**config.mk**
```make
export PLATFORM = ihp-sg13g2
export DESIGN_NAME = tape_capture
export DESIGN_NICKNAME = d
export VERILOG_FILES = /design/src/rtl/tape_pkg.sv /design/src/rtl/fsk_halfcycle.sv /design/src/rtl/tape_capture.sv
export SDC_FILE = /design/constraint.sdc
export NUM_CORES = 1
export LEC_CHECK = 0
export BUFFER_PORTS_ARGS = -buffer_cell sg13g2_buf_4
export CELL_PAD_IN_SITES_DETAIL_PLACEMENT = 0
export CELL_PAD_IN_SITES_GLOBAL_PLACEMENT = 1
export CORE_ASPECT_RATIO = 0.75
export CORE_MARGIN = 18
export CORE_UTILIZATION = 52
export CTS_CLUSTER_DIAMETER = 120
export CTS_CLUSTER_SIZE = 4
export DETAILED_ROUTE_END_ITERATION = 8
export PLACE_DENSITY_LB_ADDON = 0.1
export SYNTH_ARGS = -nofsm -noshare
export SYNTH_HDL_FRONTEND = slang
export SYNTH_SLANG_ARGS = --single-unit
```
**constraint.sdc**
```tcl
create_clock -name CLK12 -period 5.15 [get_ports CLK12]
set_input_delay 0.2575 -clock CLK12 [delete_from_list [all_inputs] [get_ports CLK12]]
set_output_delay 0.2575 -clock CLK12 [all_outputs]
set_load 0.03 [all_outputs]
```
**src/rtl/tape_pkg.sv**
```systemverilog
// Shared definitions for the cassette capture path: framing states, cell sizes
// and the half-period thresholds derived from the system clock rate.
package tape_pkg;

  typedef enum logic [2:0] {
    ST_IDLE,
    ST_LEADER,
    ST_HUNT,
    ST_DATA,
    ST_STOP
  } tape_state_e;

  localparam int unsigned CNT_W = 14;
  localparam logic [CNT_W-1:0] CNT_MAX = '1;

  // Cell sizes in short-half units (one 2400 Hz half = 1 unit)
  localparam logic [4:0] CELL_1200 = 5'd4;
  localparam logic [4:0] CELL_300  = 5'd16;

  function automatic logic [CNT_W-1:0] glitch_ticks(input int unsigned clk_hz);
    return CNT_W'(clk_hz / 12000);
  endfunction

  function automatic logic [CNT_W-1:0] short_max_ticks(input int unsigned clk_hz);
    return CNT_W'(clk_hz / 3200);
  endfunction

  function automatic logic [CNT_W-1:0] carrier_ticks(input int unsigned clk_hz);
    return CNT_W'(clk_hz / 800);
  endfunction

endpackage

```
**src/rtl/fsk_halfcycle.sv**
```systemverilog
// Front end: synchronises the cassette level, times each half period and
// classifies it as short (2400 Hz) or long (1200 Hz); also flags carrier loss.
module fsk_halfcycle
  import tape_pkg::*;
#(
  parameter int unsigned CLK_HZ = 12_000_000
) (
  input  logic clk_i,
  input  logic rst_i,
  input  logic cass_i,
  output logic half_valid_o,
  output logic half_long_o,
  output logic carrier_lost_o
);

  localparam logic [CNT_W-1:0] GLITCH_MIN = glitch_ticks(CLK_HZ);
  localparam logic [CNT_W-1:0] SHORT_MAX  = short_max_ticks(CLK_HZ);
  localparam logic [CNT_W-1:0] CARRIER    = carrier_ticks(CLK_HZ);

  logic             sync1_q, sync2_q, prev_q;
  logic [CNT_W-1:0] cnt_q, cnt_d;
  logic             half_valid_q, half_valid_d;
  logic             half_long_q, half_long_d;
  logic             edge_det, restart;

  always_comb begin
    edge_det     = sync2_q ^ prev_q;
    // Edges arriving too soon after the last accepted one are glitches;
    // the running count is kept so the true half still measures correctly.
    restart      = edge_det && (cnt_q >= GLITCH_MIN);
    half_valid_d = restart;
    half_long_d  = restart ? (cnt_q > SHORT_MAX) : half_long_q;
    if (restart) begin
      cnt_d = '0;
    end else if (cnt_q != CNT_MAX) begin
      cnt_d = cnt_q + 1'b1;
    end else begin
      cnt_d = cnt_q;
    end
  end

  always_ff @(posedge clk_i or posedge rst_i) begin
    if (rst_i) begin
      sync1_q      <= 1'b0;
      sync2_q      <= 1'b0;
      prev_q       <= 1'b0;
      cnt_q        <= '0;
      half_valid_q <= 1'b0;
      half_long_q  <= 1'b0;
    end else begin
      sync1_q      <= cass_i;
      sync2_q      <= sync1_q;
      prev_q       <= sync2_q;
      cnt_q        <= cnt_d;
      half_valid_q <= half_valid_d;
      half_long_q  <= half_long_d;
    end
  end

  assign half_valid_o   = half_valid_q;
  assign half_long_o    = half_long_q;
  assign carrier_lost_o = (cnt_q >= CARRIER);

endmodule

```
**src/rtl/tape_capture.sv**
```systemverilog
// CUTS cassette decoder: groups classified half periods into bit cells, frames
// bytes after a leader lock and writes them sequentially into a capture buffer.
module tape_capture
  import tape_pkg::*;
#(
  parameter int unsigned CLK_HZ     = 12_000_000,
  parameter int unsigned ADDR_W     = 16,
  parameter int unsigned LEADER_MIN = 16
) (
  input  logic              CLK12,
  input  logic              RESET,
  input  logic              ENABLE,
  input  logic              BAUD300,
  input  logic              CASS_IN,
  input  logic              CLEAR,
  output logic [ADDR_W-1:0] BUF_ADDR,
  output logic [7:0]        BUF_DATA,
  output logic              BUF_WE,
  output logic [ADDR_W-1:0] BYTE_CNT,
  output logic              OVERFLOW,
  output logic              FRAME_ERR,
  output logic              SYNCED
);

  localparam int unsigned LEAD_W = $clog2(LEADER_MIN + 1);

  logic half_valid, half_long, carrier_lost;

  fsk_halfcycle #(.CLK_HZ(CLK_HZ)) u_fsk (
    .clk_i          (CLK12),
    .rst_i          (RESET),
    .cass_i         (CASS_IN),
    .half_valid_o   (half_valid),
    .half_long_o    (half_long),
    .carrier_lost_o (carrier_lost)
  );

  tape_state_e       state_q, state_d;
  logic [4:0]        short_w_q, short_w_d, long_w_q, long_w_d;
  logic [LEAD_W-1:0] lead_cnt_q, lead_cnt_d;
  logic [2:0]        bit_cnt_q, bit_cnt_d;
  logic [7:0]        shift_q, shift_d;
  logic              baud300_q, baud300_d;
  logic              synced_q, synced_d;
  logic              frame_err_q, frame_err_d;
  logic              overflow_q, overflow_d;
  logic [ADDR_W-1:0] byte_cnt_q, byte_cnt_d;
  logic [ADDR_W-1:0] addr_q, addr_d;
  logic [7:0]        data_q, data_d;
  logic              we_q, we_d;

  logic [4:0] target, weight, total, s_w, l_w;
  logic       cell_done, cell_bit, carry;
  logic       emit;

  always_comb begin
    target    = baud300_q ? CELL_300 : CELL_1200;
    weight    = half_long ? 5'd2 : 5'd1;
    total     = short_w_q + long_w_q + weight;
    cell_done = half_valid && (total >= target);
    // A long half landing one unit short of the target spills one unit over.
    carry     = (total > target);
    s_w       = short_w_q + (half_long ? 5'd0 : 5'd1);
    l_w       = long_w_q + (half_long ? (carry ? 5'd1 : 5'd2) : 5'd0);
    cell_bit  = (s_w > l_w);
  end

  always_comb begin
    state_d     = state_q;
    short_w_d   = short_w_q;
    long_w_d    = long_w_q;
    lead_cnt_d  = lead_cnt_q;
    bit_cnt_d   = bit_cnt_q;
    shift_d     = shift_q;
    baud300_d   = baud300_q;
    synced_d    = synced_q;
    frame_err_d = frame_err_q;
    overflow_d  = overflow_q;
    byte_cnt_d  = byte_cnt_q;
    addr_d      = addr_q;
    data_d      = data_q;
    we_d        = 1'b0;
    emit        = 1'b0;

    if (state_q == ST_IDLE) begin
      baud300_d = BAUD300;
    end

    if (!ENABLE || (state_q != ST_IDLE && carrier_lost)) begin
      state_d    = ST_IDLE;
      short_w_d  = '0;
      long_w_d   = '0;
      lead_cnt_d = '0;
      bit_cnt_d  = '0;
      synced_d   = 1'b0;
    end else if (half_valid) begin
      if (state_q == ST_IDLE) begin
        // The first edge only marks where the tone begins; its half is not timed.
        state_d = ST_LEADER;
      end else begin
        if (cell_done) begin
          short_w_d = '0;
          long_w_d  = carry ? 5'd1 : 5'd0;
        end else begin
          short_w_d = s_w;
          long_w_d  = l_w;
        end
        if (cell_done) begin
          case (state_q)
            ST_LEADER: begin
              if (!cell_bit) begin
                lead_cnt_d = '0;
              end else if (lead_cnt_q == LEAD_W'(LEADER_MIN - 1)) begin
                lead_cnt_d = '0;
                synced_d   = 1'b1;
                state_d    = ST_HUNT;
              end else begin
                lead_cnt_d = lead_cnt_q + 1'b1;
              end
            end
            ST_HUNT: begin
              if (!cell_bit) begin
                bit_cnt_d = '0;
                state_d   = ST_DATA;
              end
            end
            ST_DATA: begin
              shift_d   = {cell_bit, shift_q[7:1]};
              bit_cnt_d = bit_cnt_q + 3'd1;
              if (bit_cnt_q == 3'd7) begin
                state_d = ST_STOP;
              end
            end
            ST_STOP: begin
              if (cell_bit) begin
                emit    = 1'b1;
                state_d = ST_HUNT;
              end else begin
                frame_err_d = 1'b1;
                lead_cnt_d  = '0;
                synced_d    = 1'b0;
                state_d     = ST_LEADER;
              end
            end
            default: ;
          endcase
        end
      end
    end

    if (emit) begin
      if (byte_cnt_q != '1) begin
        we_d       = 1'b1;
        addr_d     = byte_cnt_q;
        data_d     = shift_q;
        byte_cnt_d = byte_cnt_q + 1'b1;
      end else begin
        overflow_d = 1'b1;
      end
    end

    // Applied last so a coincident write still lands at the old address.
    if (CLEAR) begin
      byte_cnt_d  = '0;
      overflow_d  = 1'b0;
      frame_err_d = 1'b0;
    end
  end

  always_ff @(posedge CLK12 or posedge RESET) begin
    if (RESET) begin
      state_q     <= ST_IDLE;
      short_w_q   <= '0;
      long_w_q    <= '0;
      lead_cnt_q  <= '0;
      bit_cnt_q   <= '0;
      shift_q     <= '0;
      baud300_q   <= 1'b0;
      synced_q    <= 1'b0;
      frame_err_q <= 1'b0;
      overflow_q  <= 1'b0;
      byte_cnt_q  <= '0;
      addr_q      <= '0;
      data_q      <= '0;
      we_q        <= 1'b0;
    end else begin
      state_q     <= state_d;
      short_w_q   <= short_w_d;
      long_w_q    <= long_w_d;
      lead_cnt_q  <= lead_cnt_d;
      bit_cnt_q   <= bit_cnt_d;
      shift_q     <= shift_d;
      baud300_q   <= baud300_d;
      synced_q    <= synced_d;
      frame_err_q <= frame_err_d;
      overflow_q  <= overflow_d;
      byte_cnt_q  <= byte_cnt_d;
      addr_q      <= addr_d;
      data_q      <= data_d;
      we_q        <= we_d;
    end
  end

  assign BUF_ADDR  = addr_q;
  assign BUF_DATA  = data_q;
  assign BUF_WE    = we_q;
  assign BYTE_CNT  = byte_cnt_q;
  assign OVERFLOW  = overflow_q;
  assign FRAME_ERR = frame_err_q;
  assign SYNCED    = synced_q;

endmodule

```
**ihp-sg13g2_excerpts/config.mk**
```make
# Some lines of ihp-sg13g2/config.mk
# The design's config.mk overrides what is set with ?=.
export DONT_USE_CELLS += \
sg13g2_lgcp_1 \
sg13g2_sighold \
sg13g2_slgcp_1 \
sg13g2_dfrbp_2
export MIN_ROUTING_LAYER    ?= Metal2
export MAX_ROUTING_LAYER    ?= Metal5
```
**ihp-sg13g2_excerpts/tech.lef**
```lef
# Some lines of ihp-sg13g2/lef/sg13g2_tech.lef
LAYER Metal1
  TYPE ROUTING ;
  DIRECTION HORIZONTAL ;
  PITCH 0.42 ;
  WIDTH 0.16 ;
END Metal1
LAYER Metal2
  TYPE ROUTING ;
  DIRECTION VERTICAL ;
  PITCH 0.48 ;
  WIDTH 0.20 ;
END Metal2
LAYER Metal3
  TYPE ROUTING ;
  DIRECTION HORIZONTAL ;
  PITCH 0.42 ;
  WIDTH 0.20 ;
END Metal3
LAYER Metal4
  TYPE ROUTING ;
  DIRECTION VERTICAL ;
  PITCH 0.48 ;
  WIDTH 0.20 ;
END Metal4
LAYER Metal5
  TYPE ROUTING ;
  DIRECTION HORIZONTAL ;
  PITCH 0.42 ;
  WIDTH 0.20 ;
END Metal5
# Some lines of ihp-sg13g2/lef/sg13g2_stdcell.lef
SITE CoreSite
  CLASS CORE ;
  SIZE 0.48 BY 3.78 ;
END CoreSite
```
**ihp-sg13g2_excerpts/setRC.tcl**
```tcl
# Some lines of ihp-sg13g2/setRC.tcl
# Resistance in kohm and capacitance in pF, per um of wire. Final timing uses extracted values instead.
set_layer_rc -layer Metal2 -resistance 2.53519E-03 -capacitance 1.69121E-04
set_layer_rc -layer Metal3 -resistance 1.54329E-03 -capacitance 1.82832E-04
set_layer_rc -layer Metal4 -resistance 6.31424E-04 -capacitance 1.66454E-04
set_layer_rc -layer Metal5 -resistance 6.84051E-04 -capacitance 8.57431E-05
set_wire_rc -signal -resistance 2.07259E-03 -capacitance 1.73072E-04
set_wire_rc -clock -resistance 2.48603E-03 -capacitance 1.44812E-04
```
**ihp-sg13g2_excerpts/cells.lib**
```liberty
/* Parts of the Liberty data used for synthesis and timing (excerpt, values as in the source). It
   holds, for a selection of cell families, the type with the most total area after synthesis of run
   1. It also covers part of the worst setup path after synthesis of run 1. Some of that path's arcs
   have their delay table, with only the index points near the path's slews and loads. Of an arc's
   conditions, only those that set its delay on the path are kept. Further tables are examples, with
   their first few index points only. Other cells, attributes and tables are omitted. */
/* ihp-sg13g2/lib/sg13g2_stdcell_typ_1p20V_25C.lib */
library (sg13g2_stdcell_typ_1p20V_25C) {
  delay_model : table_lookup;
  capacitive_load_unit (1,pf);
  leakage_power_unit : "1pW";
  time_unit : "1ns";
  voltage_unit : "1V";
  input_threshold_pct_fall : 50;
  input_threshold_pct_rise : 50;
  nom_temperature : 25;
  nom_voltage : 1.2;
  output_threshold_pct_fall : 50;
  output_threshold_pct_rise : 50;
  slew_lower_threshold_pct_fall : 20;
  slew_lower_threshold_pct_rise : 20;
  slew_upper_threshold_pct_fall : 80;
  slew_upper_threshold_pct_rise : 80;
  operating_conditions (sg13g2_stdcell_typ_1p20V_25C) {
    process : 1;
    temperature : 25;
    voltage : 1.2;
  }
  power_lut_template (POWER_7x7ds1) {
    variable_1 : input_transition_time;
    variable_2 : total_output_net_capacitance;
  }
  lu_table_template (TIMING_DELAY_7x7ds1) {
    variable_1 : input_net_transition;
    variable_2 : total_output_net_capacitance;
  }
  power_lut_template (passive_POWER_7x1ds1) {
    variable_1 : input_transition_time;
  }
  cell (sg13g2_a22oi_1) {
    area : 10.8486;
    pin (Y) {
      direction : "output";
      function : "!((A1*A2)+(B1*B2))";
      timing () {
        related_pin : "A1";
        timing_sense : negative_unate;
        timing_type : combinational;
        when : "(A2 * B1)";
        cell_fall (TIMING_DELAY_7x7ds1) {
          index_1 ("0.0966, 0.174");
          index_2 ("0.001, 0.0234, 0.039");
          values ( \
            "0.0760862, 0.181709, 0.246306", \
            "0.0964667, 0.219119, 0.286968" \
          );
        }
      }
    }
    pin (A1) {
      direction : "input";
      capacitance : 0.00310361;
    }
    pin (A2) {
      direction : "input";
      capacitance : 0.00309569;
    }
    pin (B1) {
      direction : "input";
      capacitance : 0.00303787;
    }
    pin (B2) {
      direction : "input";
      capacitance : 0.00301539;
    }
  }
  cell (sg13g2_dfrbpq_1) {
    area : 48.9888;
    cell_leakage_power : 510.516;
    pin (Q) {
      direction : "output";
      function : "IQ";
    }
    pin (CLK) {
      direction : "input";
      capacitance : 0.00276968;
      internal_power () {
        rise_power (passive_POWER_7x1ds1) {
          index_1 ("0.0186, 0.0966");
          values ( \
            "0.0110468, 0.0106605" \
          );
        }
      }
    }
    pin (D) {
      direction : "input";
      capacitance : 0.00141962;
    }
    pin (RESET_B) {
      direction : "input";
      capacitance : 0.00508666;
    }
    ff (IQ,IQN) {
      clear : "RESET_B'";
      clocked_on : "CLK";
      next_state : "D";
    }
  }
  cell (sg13g2_mux2_1) {
    area : 18.144;
    cell_leakage_power : 246.339;
    pin (X) {
      direction : "output";
      function : "(!S*A0)+(S*A1)";
      timing () {
        related_pin : "S";
        timing_sense : negative_unate;
        timing_type : combinational;
        when : "(A0 * !A1)";
        cell_fall (TIMING_DELAY_7x7ds1) {
          index_1 ("0.0186, 0.0966");
          index_2 ("0.001, 0.0234, 0.039");
          values ( \
            "0.138607, 0.204684, 0.240811", \
            "0.171992, 0.237997, 0.274246" \
          );
        }
      }
      internal_power () {
        related_pin : "S";
        rise_power (POWER_7x7ds1) {
          index_1 ("0.0186, 0.0966, 0.174");
          index_2 ("0.001, 0.0234, 0.039");
          values ( \
            "0.00907677, 0.00945737, 0.00948487", \
            "0.00898543, 0.00934673, 0.00940513", \
            "0.00895423, 0.00924473, 0.00930633" \
          );
        }
      }
    }
    pin (A0) {
      direction : "input";
      capacitance : 0.00278055;
    }
    pin (A1) {
      direction : "input";
      capacitance : 0.00288461;
    }
    pin (S) {
      direction : "input";
      capacitance : 0.00505031;
    }
  }
  cell (sg13g2_nand3_1) {
    area : 9.072;
    pin (Y) {
      direction : "output";
      function : "!(A*B*C)";
      timing () {
        related_pin : "C";
        timing_sense : negative_unate;
        timing_type : combinational;
        cell_fall (TIMING_DELAY_7x7ds1) {
          index_1 ("0.0186, 0.0966");
          index_2 ("0.001, 0.0234");
          values ( \
            "0.0571511, 0.192513", \
            "0.0828929, 0.223763" \
          );
        }
      }
    }
    pin (A) {
      direction : "input";
      capacitance : 0.00287977;
    }
    pin (B) {
      direction : "input";
      capacitance : 0.00300949;
    }
    pin (C) {
      direction : "input";
      capacitance : 0.00297917;
    }
  }
  cell (sg13g2_nor2_1) {
    area : 7.2576;
    cell_leakage_power : 82.9235;
    pin (Y) {
      direction : "output";
      function : "!(A+B)";
    }
    pin (A) {
      direction : "input";
      capacitance : 0.00304068;
    }
    pin (B) {
      direction : "input";
      capacitance : 0.00291906;
    }
  }
  cell (sg13g2_o21ai_1) {
    area : 9.072;
    cell_leakage_power : 126.64;
    pin (Y) {
      direction : "output";
      function : "!((A1+A2)*B1)";
      timing () {
        related_pin : "A2";
        timing_sense : negative_unate;
        timing_type : combinational;
        cell_rise (TIMING_DELAY_7x7ds1) {
          index_1 ("0.0966, 0.174, 0.3294");
          index_2 ("0.001, 0.0234");
          values ( \
            "0.0878974, 0.251992", \
            "0.108542, 0.286795", \
            "0.138326, 0.351492" \
          );
        }
      }
    }
    pin (A1) {
      direction : "input";
      capacitance : 0.00337155;
    }
    pin (A2) {
      direction : "input";
      capacitance : 0.0033406;
    }
    pin (B1) {
      direction : "input";
      capacitance : 0.00320963;
    }
  }
}
```
; ---- Yosys cells after proc, flatten, opt, wreduce, memory -nomap -nowiden
; Index checks and enable logic that the tools add are counted.
[totals]
reg_bits = 93
in_bits = 6
output_inout_bits = 44
wordCells = 156
[classes]
n_addsub = 8
magnitude_cmp = 6
eq_ne = 21
mux = 69
bitwise = 3
n_reduce_logical = 29
[ops]
columns = op, n
row1 = 2-to-1 mux 5 bit, 16
row2 = 2-to-1 mux 16 bit, 3
row3 = 2-to-1 mux 3 bit, 13
row4 = 2-to-1 mux 14 bit, 2
row5 = 2-to-1 mux 1 bit, 27
row6 = "adder 16 x 1 -> 16 bit, second input constant", 1
row7 = "!= test 16 bit, second input constant", 1
row8 = "!= test 4 bit, second input constant", 4
row9 = nonzero test 2 bit, 8
row10 = AND reduction 5 bit, 3
row11 = "adder 14 x 1 -> 14 bit, second input constant", 1
row12 = "greater-or-equal comparator 14 x 10 -> 1 bit, second input constant", 1
row13 = "greater-or-equal comparator 14 bit, second input constant", 1
row14 = "> comparator 14 x 12 -> 1 bit, second input constant", 1
row15 = "!= test 14 bit, second input constant", 1
row16 = AND reduction 7 bit, 2
row17 = "!= test 3 bit, second input constant", 4
row18 = one-hot mux 3 bit (4 select lines), 1
row19 = nonzero test 3 bit, 4
row20 = adder 5 x 2 -> 5 bit, 2
row21 = > comparator 5 bit, 2
row22 = one-hot mux 5 bit (2 select lines), 1
row23 = 2-to-1 mux 2 bit, 4
row24 = "!= test 2 bit, second input constant", 4
row25 = 21 further kinds, 29

; ---- Depth between registers and ports, before layout
; Gate-level depths: netlist of run 1.
[depth]
word_depth = 15
ltp_mapped = 20
ltp_nobuf = 14

; ---- Hierarchy
; Synthesis of run 1 repeated with hierarchy kept, for this count alone.
[unflattened]
hier_cells = 565
hier_area_um2 = 9309.5
[modules_own_cells]
columns = module, instances, cells_per_inst, area_each_um2, seq_area_each_um2
row1 = tape_capture, 1, 462, 7569.4, 3625.2
row2 = fsk_halfcycle, 1, 103, 1740.0, 930.8

; ---- Least setup slack after synthesis of run 1
; No wires, ideal clock.
[synth_path]
kind = register to register
start = register short_w_q[1]
end = register byte_cnt_q[14] (netlist: BYTE_CNT[14])
setup_ns = 0.122
arrival_ns = 2.290
required_ns = 5.028
slack_ns = 2.738
path_stages_with_launch = 18
path_buffers = 3
period_less_slack_ns = 2.412
path_cell_list = dfrbpq_1 buf_16 nand4_1 o21ai_1 nand3_1 a221oi_1 xnor2_1 or3_2 buf_8 and4_1 a221oi_1 a22oi_1 a22oi_1 nor4_2 nand2_2 buf_4 nor3_2 mux2_1
[synth_between]
elab_chain_len = 15
word_cells_on_any_way = 18
classes_between = add/sub: 4 / order compare: 3 / mux: 8 / reduce/logical: 3
[synth_lines]
columns = item, line
row1 = from (decl), tape_capture.sv:39  ; logic [4:0] short_w_q, short_w_d, long_w_q, long_w_d;
row2 = from (signal assigned), tape_capture.sv:188  ; short_w_q <= short_w_d;
row3 = adder 5 bit, tape_capture.sv:59  ; total = short_w_q + long_w_q + weight;
row4 = adder 5 x 2 -> 5 bit, tape_capture.sv:59
row5 = > comparator 5 bit, tape_capture.sv:62  ; carry = (total > target);
row6 = 2-to-1 mux 2 bit (2 in series), tape_capture.sv:64  ; l_w = long_w_q + (half_long ? (carry ? 5'd1 : 5'd2) : 5'd0);
row7 = adder 5 x 2 -> 5 bit, tape_capture.sv:64
row8 = > comparator 5 bit, tape_capture.sv:65  ; cell_bit = (s_w > l_w);
row9 = 2-to-1 mux 1 bit, tape_capture.sv:135  ; if (cell_bit) begin
row10 = 2-to-1 mux 1 bit, tape_capture.sv:109  ; case (state_q)
row11 = 2-to-1 mux 1 bit *, tape_capture.sv:108  ; if (cell_done) begin
row12 = 2-to-1 mux 1 bit *, tape_capture.sv:97  ; if (state_q == ST_IDLE) begin
row13 = 2-to-1 mux 1 bit *, tape_capture.sv:96  ; end else if (half_valid) begin
row14 = 2-to-1 mux 1 bit *, tape_capture.sv:89  ; if (!ENABLE || (state_q != ST_IDLE && carrier_lost)) begin
row15 = nonzero test 2 bit (no source line) *, --
row16 = AND reduction 2 bit (no source line) *, --
row17 = to (signal assigned), tape_capture.sv:197  ; byte_cnt_q <= byte_cnt_d;
row18 = to (decl), tape_capture.sv:47  ; logic [ADDR_W-1:0] byte_cnt_q, byte_cnt_d;
; Every way passes the cells marked *; elsewhere a longest branch is shown, timed or not.
; A chain may end at the register's enable or synchronous reset.

; ---- Worst setup path after layout of run 1
[layout_path]
start = register short_w_q[3]
end = register byte_cnt_q[9] (netlist: BYTE_CNT[9])
; The elaborated chain is that of the path after synthesis.

; ---- The excerpt's cells in the synthesized netlist of run 1
[synth_cells_by_type]
columns = cell_type, n, total_area_um2
row1 = dfrbpq_1, 93, 4556.0
row2 = mux2_1, 34, 616.9
row3 = nor2_1, 68, 493.5
row4 = o21ai_1, 53, 480.8
row5 = nand3_1, 28, 254.0
row6 = a22oi_1, 11, 119.3
row7 = types not in the excerpt (30), 321, 3334.9
row8 = all cells, 608, 9855.4

; ---- Cell delays on the worst setup path before layout of run 1
; No wires, ideal clock.
[synth_launch]
kind = register to register
launch_clk_at_ns = 0.0000
[synth_arcs]
columns = cell_type, pins, edge_in_out, input_slew_ns, fanout, load_pF, arc_delay_ns
row1 = dfrbpq_1, CLK to Q, rise to rise, 0.0000, 1, 0.0173, 0.1948
row2 = buf_16, A to X, rise to rise, 0.0798, 10, 0.0336, 0.0921
row3 = nand4_1, B to Y, rise to fall, 0.0251, 3, 0.0116, 0.1582
row4 = o21ai_1, A2 to Y, fall to rise, 0.1632, 1, 0.0031, 0.1222
row5 = nand3_1, C to Y, rise to fall, 0.0897, 1, 0.0029, 0.0927
row6 = a221oi_1, B1 to Y, fall to rise, 0.0624, 1, 0.0051, 0.1476
row7 = xnor2_1, B to Y, rise to rise, 0.1348, 2, 0.0056, 0.1249
row8 = or3_2, B to X, rise to rise, 0.0935, 1, 0.0087, 0.1248
row9 = buf_8, A to X, rise to rise, 0.0372, 5, 0.0149, 0.0704
row10 = and4_1, D to X, rise to rise, 0.0219, 2, 0.0059, 0.1589
row11 = a221oi_1, C1 to Y, rise to fall, 0.0504, 1, 0.0030, 0.0406
row12 = a22oi_1, B2 to Y, fall to rise, 0.0776, 3, 0.0095, 0.1223
row13 = a22oi_1, A1 to Y, rise to fall, 0.1188, 2, 0.0116, 0.1340
row14 = nor4_2, B to Y, fall to rise, 0.1049, 5, 0.0231, 0.2673
row15 = nand2_2, A to Y, rise to fall, 0.2550, 1, 0.0036, 0.0780
row16 = buf_4, A to X, fall to fall, 0.0592, 8, 0.0513, 0.1171
row17 = nor3_2, C to Y, fall to rise, 0.0538, 1, 0.0051, 0.0756
row18 = mux2_1, S to X, rise to fall, 0.0861, 1, 0.0014, 0.1688
[synth_path_end]
arrival_ns = 2.2902
required_ns = 5.0282
slack_ns = 2.7379

==> results of run 1 <==
==> per-layer routing <==
| metal | share of wire (%) | track usage (%) | up-vias |
|---|---|---|---|
| Metal5 | 0.17 | 0 | - |
| Metal4 | 2.6 | 0.0150 | 6 |
| Metal3 | 46 | 13.4 | 114 |
| Metal2 | 51 | 20.4 | 2084 |
| Metal1 | - | - | 2318 |
==> power by group through the flow <==
stage,registers [mW],logic (mW),clock network (mW)
2_1_floorplan,0.983,0.0111,0
3_3_place_gp,0.980,0.0200,0
3_5_place_dp,0.980,0.0204,0
4_1_cts,0.971,0.0205,0.695
5_1_grt,0.971,0.0227,0.724
6_report,0.972,0.0201,0.683
==> cell families after synthesis <==
family / Yosys count / synth area share (%)
AO/OA/AOI/OAI: 130 / 12.8
XOR/XNOR: 33 / 4.86
buffers and inverters: 72 / 7.36
flip-flops: 93 / 46.2
multiplexers: 34 / 6.26
AND/OR/NAND/NOR: 246 / 22.4
==> sequential cells by signal, summed over array words and instances, names as in the netlist, 3 cells and up <==
name         cells
BUF_ADDR        16
BUF_DATA         8
BYTE_CNT        16
bit_cnt_q        3
lead_cnt_q       5
long_w_q         5
shift_q          8
short_w_q        5
state_q          3
u_fsk.cnt_q     14
==> per-stage QoR <==
step | area, um^2 | power [mW] | hold WS (ps) | worst slack [ps]
floorplan | 9860 | 0.994 | 184 | 2740
global placement | 10400 | 1.00 | 184 | 1900
detailed placement | 10400 | 1.00 | 186 | 1820
CTS | 11100 | 1.69 | 31.7 | 1800
global route | 11100 | 1.72 | 22.9 | 1440
finish | 11100 | 1.68 | 50.3 | 1770
==> layout make-up <==
cell class	instances	share of cell area [%]
inverters	30	1.47
repair buffers	98	9.59
clock inverters	3	0.147
clock buffers	17	6.74
flip-flops and latches	93	40.9
multi-input cells	443	41.1
==> placed cells by master, fill, tap and decap left out, drive strengths merged, types with 7 or more instances in the layout <==
master and count:
dfrbpq 93, nand3 28, nor2 69, a21o 8
buf 115, nor4 7, or3 7, nand2b 11
a21oi 52, o21ai 53, xor2 19, nand2 49
mux2 34, nand4 17, xnor2 14, nor3 15
a22oi 11, and2 18, inv 33
==> path summary, 6_finish.rpt <==
path / depth (start not counted) / to / slack (ps)
min in group asynchronous: 2 / u_fsk.cnt_q[4] / 290
max in group asynchronous: 5 / shift_q[1] / 4100
min reg2reg: 0 / u_fsk.sync2_q / 190
max: 18 / BYTE_CNT[9] / 1770
max reg2reg: 18 / BYTE_CNT[9] / 1770
min: 1 / u_fsk.sync1_q / 50
==> results.md, run 1 <==
* Gpl congestion at 0.520
* P_int at 1.44 mW
* Tot GR Track Use at 8.22%
* Combinational power share at 1.2%
* Mapped Cells at 608
* Post-DRT Antenna Nets at 0
* Yosys top cell by area: dfrbpq_1
* Setup TNS at 0 ps
* Final Hold Fails at 0
* Synth top cells by count: 93 x dfrbpq_1, 68 x nor2_1, 53 x o21ai_1, 51 x a21oi_1, 47 x nand2_1
* Path type of the worst setup path: reg -> reg
* WL final at 17800 um
* Number of core rows at 31
* Max Root-Sink Buffers at 2
* DP Wirelength at 13600 um
* Post-synthesis sequential area ratio at 46.2%
* FMAX at 0.296 GHz
* CP Launch Point: short_w_q[3]
* Vias at 4522
* Outcome: complete, but fails checks
* Critical Path Start Type: flop
* Hold-fix buffers, CTS at 0
* Most used cell, CP: buf_1
* Worst skew pair latency at 300 ps
* CP max-delay cell: nor4_2
* First-pass GRT wire length at 29500 um
* Cell family with most CP delay: simple AND/OR/NAND/NOR gates
* Finished Layout Cells at 684
* Number of global-route vias before repair at 4723
* Initial detailed-routing violation count at 319
* Worst vdd ir at 4.03 mV
* Fin. max-slew vios at 0
* Die Area at 0.0303 mm^2
* TritonRoute pass-1 iters at 5
* I/O Pins at 50
* Rel. slew slack at 82.4%
* HP Class: in -> reg
* Initial antenna violation count at 0
* Max-fanout violation count at 1
* Sw Share at 13.9%
* Hold_sp: CASS_IN
* Die Wd at 195 um
* Crit path buffers/inverters at 5
* Synth top area share at 46.2%
* Setup bufs post-CTS at 0
* Post_cts resized at 0
* Yosys reg bits at 93
* Final core utilization at 59.9%
* Setup violators final at 0
* Inst Count DP at 664
* CP endpoint kind: flop
* Power density over the cells at 151 mW/mm^2
* # Taps at 0
* H-tree levels at 4
* Antenna cells at 0
* Failing checks: fanout limit
* Reg area at 0.00456 mm^2
* Top cells by area, synth: dfrbpq_1 46%, mux2_1 6.3%, nor2_1 5.0%
* Area of the multi-input gates at 0.00457 mm^2
* Tightest Pin Transition at 440 ps
* Worst Path Required at 5330 ps
* Critical Path, Cell by Cell: buf_1 > xnor2_1 > a21o_1 > nand4_1 > xnor2_1 > or2_1 > buf_1 > and4_1 > a221oi_1 > a22oi_1 > a22oi_1 > nor4_2 > nand2_2 > buf_1 > buf_1 > buf_1 > nor3_2 > mux2_1
* Share of post-route cells with drive strength above 1 at 11.3%
* Flop pwr share at 58.0%
* Height of the die at 155 um
* Starting density of the core at 53.1%
* Mapped Nets at 614
* Post-synth top flop: dfrbpq_1
* WL/cell at 26.0 um
* # fillers at 977
* Mapped Avg Cell Area at 16.2 um^2
* Core area at 0.0186 mm^2
* Crit-path max FO at 8
* CTS tree: done
* Unrepaired setup endpoints after global routing: no
* Arr. time, crit path at 3560 ps
* Total congestion overflow at 0
* Synth warnings at 1
* Routed length on Metal3 at 8260 um
* Clock power share at 40.8%
* Crit-path max cell delay at 360 ps
* TritonCTS Buffers at 17
* Num Clock Sinks at 93
* Most numerous cell in the Yosys netlist: dfrbpq_1
* Final Skew at 7.99 ps
* Port bufs at 49
* CTS clock-pin slew for the worst setup and hold paths at 30 ps
* Metal2 wire length at 9010 um
* Period Utilization, post-route at 65.6%
* Routed wl Metal4 at 465 um
* Synth Cell Area at 0.00986 mm^2
* Switch Pwr at 0.232 mW
* Number of max-cap violations at 0
* Leak Pwr at 532 nW
* Synth-to-Final Area Change at 12.9%
* Largest net degree at the start of global routing at 17
* Root buffer cell: buf_8
* Synth unique cells at 36
* Min Tclk post-route at 3380 ps
* FF-to-FF Start: short_w_q[3]
* Remaining DRCs at 0
* Final net count at 689
* Vias per cell at 6.61
(Power assumes the default switching activity.)
==> run 2, diff against run 1 <==
- ABC_AREA: default -> 1
- CORE_UTILIZATION: 52 -> 47
- clock period: 5.15 -> 3.27 ns (I/O delays scaled with it)
==> results.md, run 2 <==
* Outcome: complete, but fails checks
* Failing checks: fanout limit
* Most common cell after layout, fill and taps aside: nand2_1
* # Taps at 0
* Routed length on Metal3 at 7340 um
* Crit-path max cell delay at 270 ps
* Initial detailed-routing violation count at 212
* Vias per cell at 5.70
* Top cells by area, synth: dfrbpq_1 49%, nand2_1 9.7%, inv_1 5.8%
* Synth warnings at 1
* Worst skew pair latency at 300 ps
* Mapped Avg Cell Area at 14.5 um^2
* Yosys reg bits at 93
* Tightest Pin Transition at 319 ps
* Max-fanout violation count at 1
* Total congestion overflow at 0
* Num Clock Sinks at 93
* Worst vdd ir at 4.03 mV
* Post-synth top flop: dfrbpq_1
* Metal2 wire length at 8030 um
* Top layer in use: Metal4
* CTS tree: done
* Power Total at 2.90 mW
* CP Launch Point: u_fsk.half_long_o
* Power density over the cells at 271 mW/mm^2
* Initial antenna violation count at 0
* Largest net degree at the start of global routing at 17
* Rel. slew slack at 87.3%
* H-tree levels at 4
* Most used cell, CP: nand3_1
* Final core utilization at 56.7%
* Tot GR Track Use at 6.98%
* Final Hold Fails at 0
* Worst Path Required at 3450 ps
* Pre-CTS setup slack at 264 ps
* Setup TNS at 0 ps
* Final Skew at 10.1 ps
* Cell family with most CP delay: simple AND/OR/NAND/NOR gates
* Path type of the worst setup path: reg -> reg
* TritonCTS Buffers at 17
* WL final at 15500 um
* TritonRoute pass-1 iters at 4
* Max Root-Sink Buffers at 2
* Yosys top cell by area: dfrbpq_1
* First-pass GRT wire length at 25400 um
* Synth top area share at 49.3%
* Mapped Cells at 636
* Unrepaired setup endpoints after global routing: no
* Commonest non-fill, non-tap cells in the layout: 124 x nand2_1, 102 x inv_1, 93 x dfrbpq_1
* Vias at 4127
* Crit-path max FO at 8
* Period Utilization, post-route at 88.6%
* Synth-to-Final Area Change at 15.9%
* Synth Cell Area at 0.00924 mm^2
* Leak Pwr at 575 nW
* Setup violators final at 0
* CP max-delay cell: dfrbpq_1
* WL/cell at 21.4 um
* Antenna cells at 0
* DP Wirelength at 12100 um
* I/O Pins at 50
* Post-DRT Antenna Nets at 0
* Number of global-route vias before repair at 4272
* Final net count at 729
* Hold_sp: BAUD300
* Core area at 0.0189 mm^2
* Root buffer cell: buf_8
* Synth unique cells at 33
* Port bufs at 49
* Die Wd at 198 um
* Gpl congestion at 0.495
* Number of core rows at 31
* Most numerous cell in the Yosys netlist: nand2_1
* Critical Path, Cell by Cell: buf_1 > inv_8 > o21ai_1 > nand2_1 > nand2_2 > nand2_2 > nand2_2 > xor2_1 > nor3_1 > nand3_1 > nand3_1 > nand3_1 > nor2_2 > nand3_1 > nand2_2 > nor2_1 > inv_1 > nand3_1 > nor3_2 > buf_1 > nand2_1 > nand2_1
* Height of the die at 157 um
* Mapped Nets at 642
* Starting density of the core at 48.9%
* Min Tclk post-route at 2900 ps
* Routed wl Metal4 at 113 um
* HP Class: in -> reg
* CTS clock-pin slew for the worst setup and hold paths at 30 ps
* Critical Path Start Type: flop
* Arr. time, crit path at 3080 ps
* Share of post-route cells with drive strength above 1 at 14.6%
* FF-to-FF Start: u_fsk.half_long_o
* Post-synthesis sequential area ratio at 49.3%
* Die Area at 0.0312 mm^2
* Number of max-cap violations at 0
* FMAX at 0.345 GHz
* Remaining DRCs at 0
* Crit path buffers/inverters at 4
* Synth top cells by count: 124 x nand2_1, 99 x inv_1, 93 x dfrbpq_1, 59 x o21ai_1, 44 x nor2_1
* Final WS setup at 372 ps
* Fin. max-slew vios at 0
* CP endpoint kind: flop
## run 2: tightest hold or removal path: cells and delay by family
family / cells / cell delay (ps)
simple gates: 1 / 40
compound gates: 1 / 40
buf+inv: 1 / 60
## run 2: cells by family after synthesis
kind of cell              Yosys count  share of synthesized area, %
AOI/OAI and AO/OA                  91                          9.13
xor gates and xnor gates           21                          3.30
buffers and inverters             129                          10.3
and+or+nand+nor                   295                          26.6
muxes                               7                          1.37
DFF                                93                          49.3
## run 2: metrics by stage
stage	std cells	hold slack, ps	instance area [um^2]
global placement	697	185	9880
finish	724	43.0	10700
global route	724	25.6	10700
detailed placement	697	187	9880
floorplan	636	184	9240
CTS	718	29.8	10700
## run 2: what timing repair did
action | CTS | global route
setup buffers | 0 | 6
hold buffers | 1 | 0
resized for setup | 0 | 0
endpoints found under the hold margin | 1 | 0
endpoints found under the setup margin | 0 | 28
## run 2: area by class of cell
class	count	area (um^2)
clock inverters	3	16.3
inverters	105	601
fillers	1038	8190
multi-input cells	414	3740
repair buffers	92	1050
flip-flops and latches	93	4560
clock buffers	17	749
## run 2: per-layer routing
metal   track usage, %  vias to the layer above
Metal3            11.9                       35
Metal1               -                     2258
Metal4               0                        0
Metal2            16.6                     1834
Metal5               0                        -
## run 2: final timing paths
path | to | slack (ps) | depth (start not counted)
setup / recovery | BYTE_CNT[12] | 370 | 22
hold / removal | baud300_q | 40 | 3
setup reg to reg | BYTE_CNT[12] | 370 | 22
hold reg to reg | u_fsk.sync2_q | 190 | 0
max in group asynchronous | long_w_q[1] | 2260 | 5
min in group asynchronous | u_fsk.sync2_q | 230 | 2
## run 2: report_power, final
group / internal (mW) / switching [mW] / total [mW]
Sequential: 1.61 / 0.0322 / 1.64
Combinational: 0.0673 / 0.112 / 0.180
Clock: 0.734 / 0.343 / 1.08
Total: 2.41 / 0.487 / 2.90
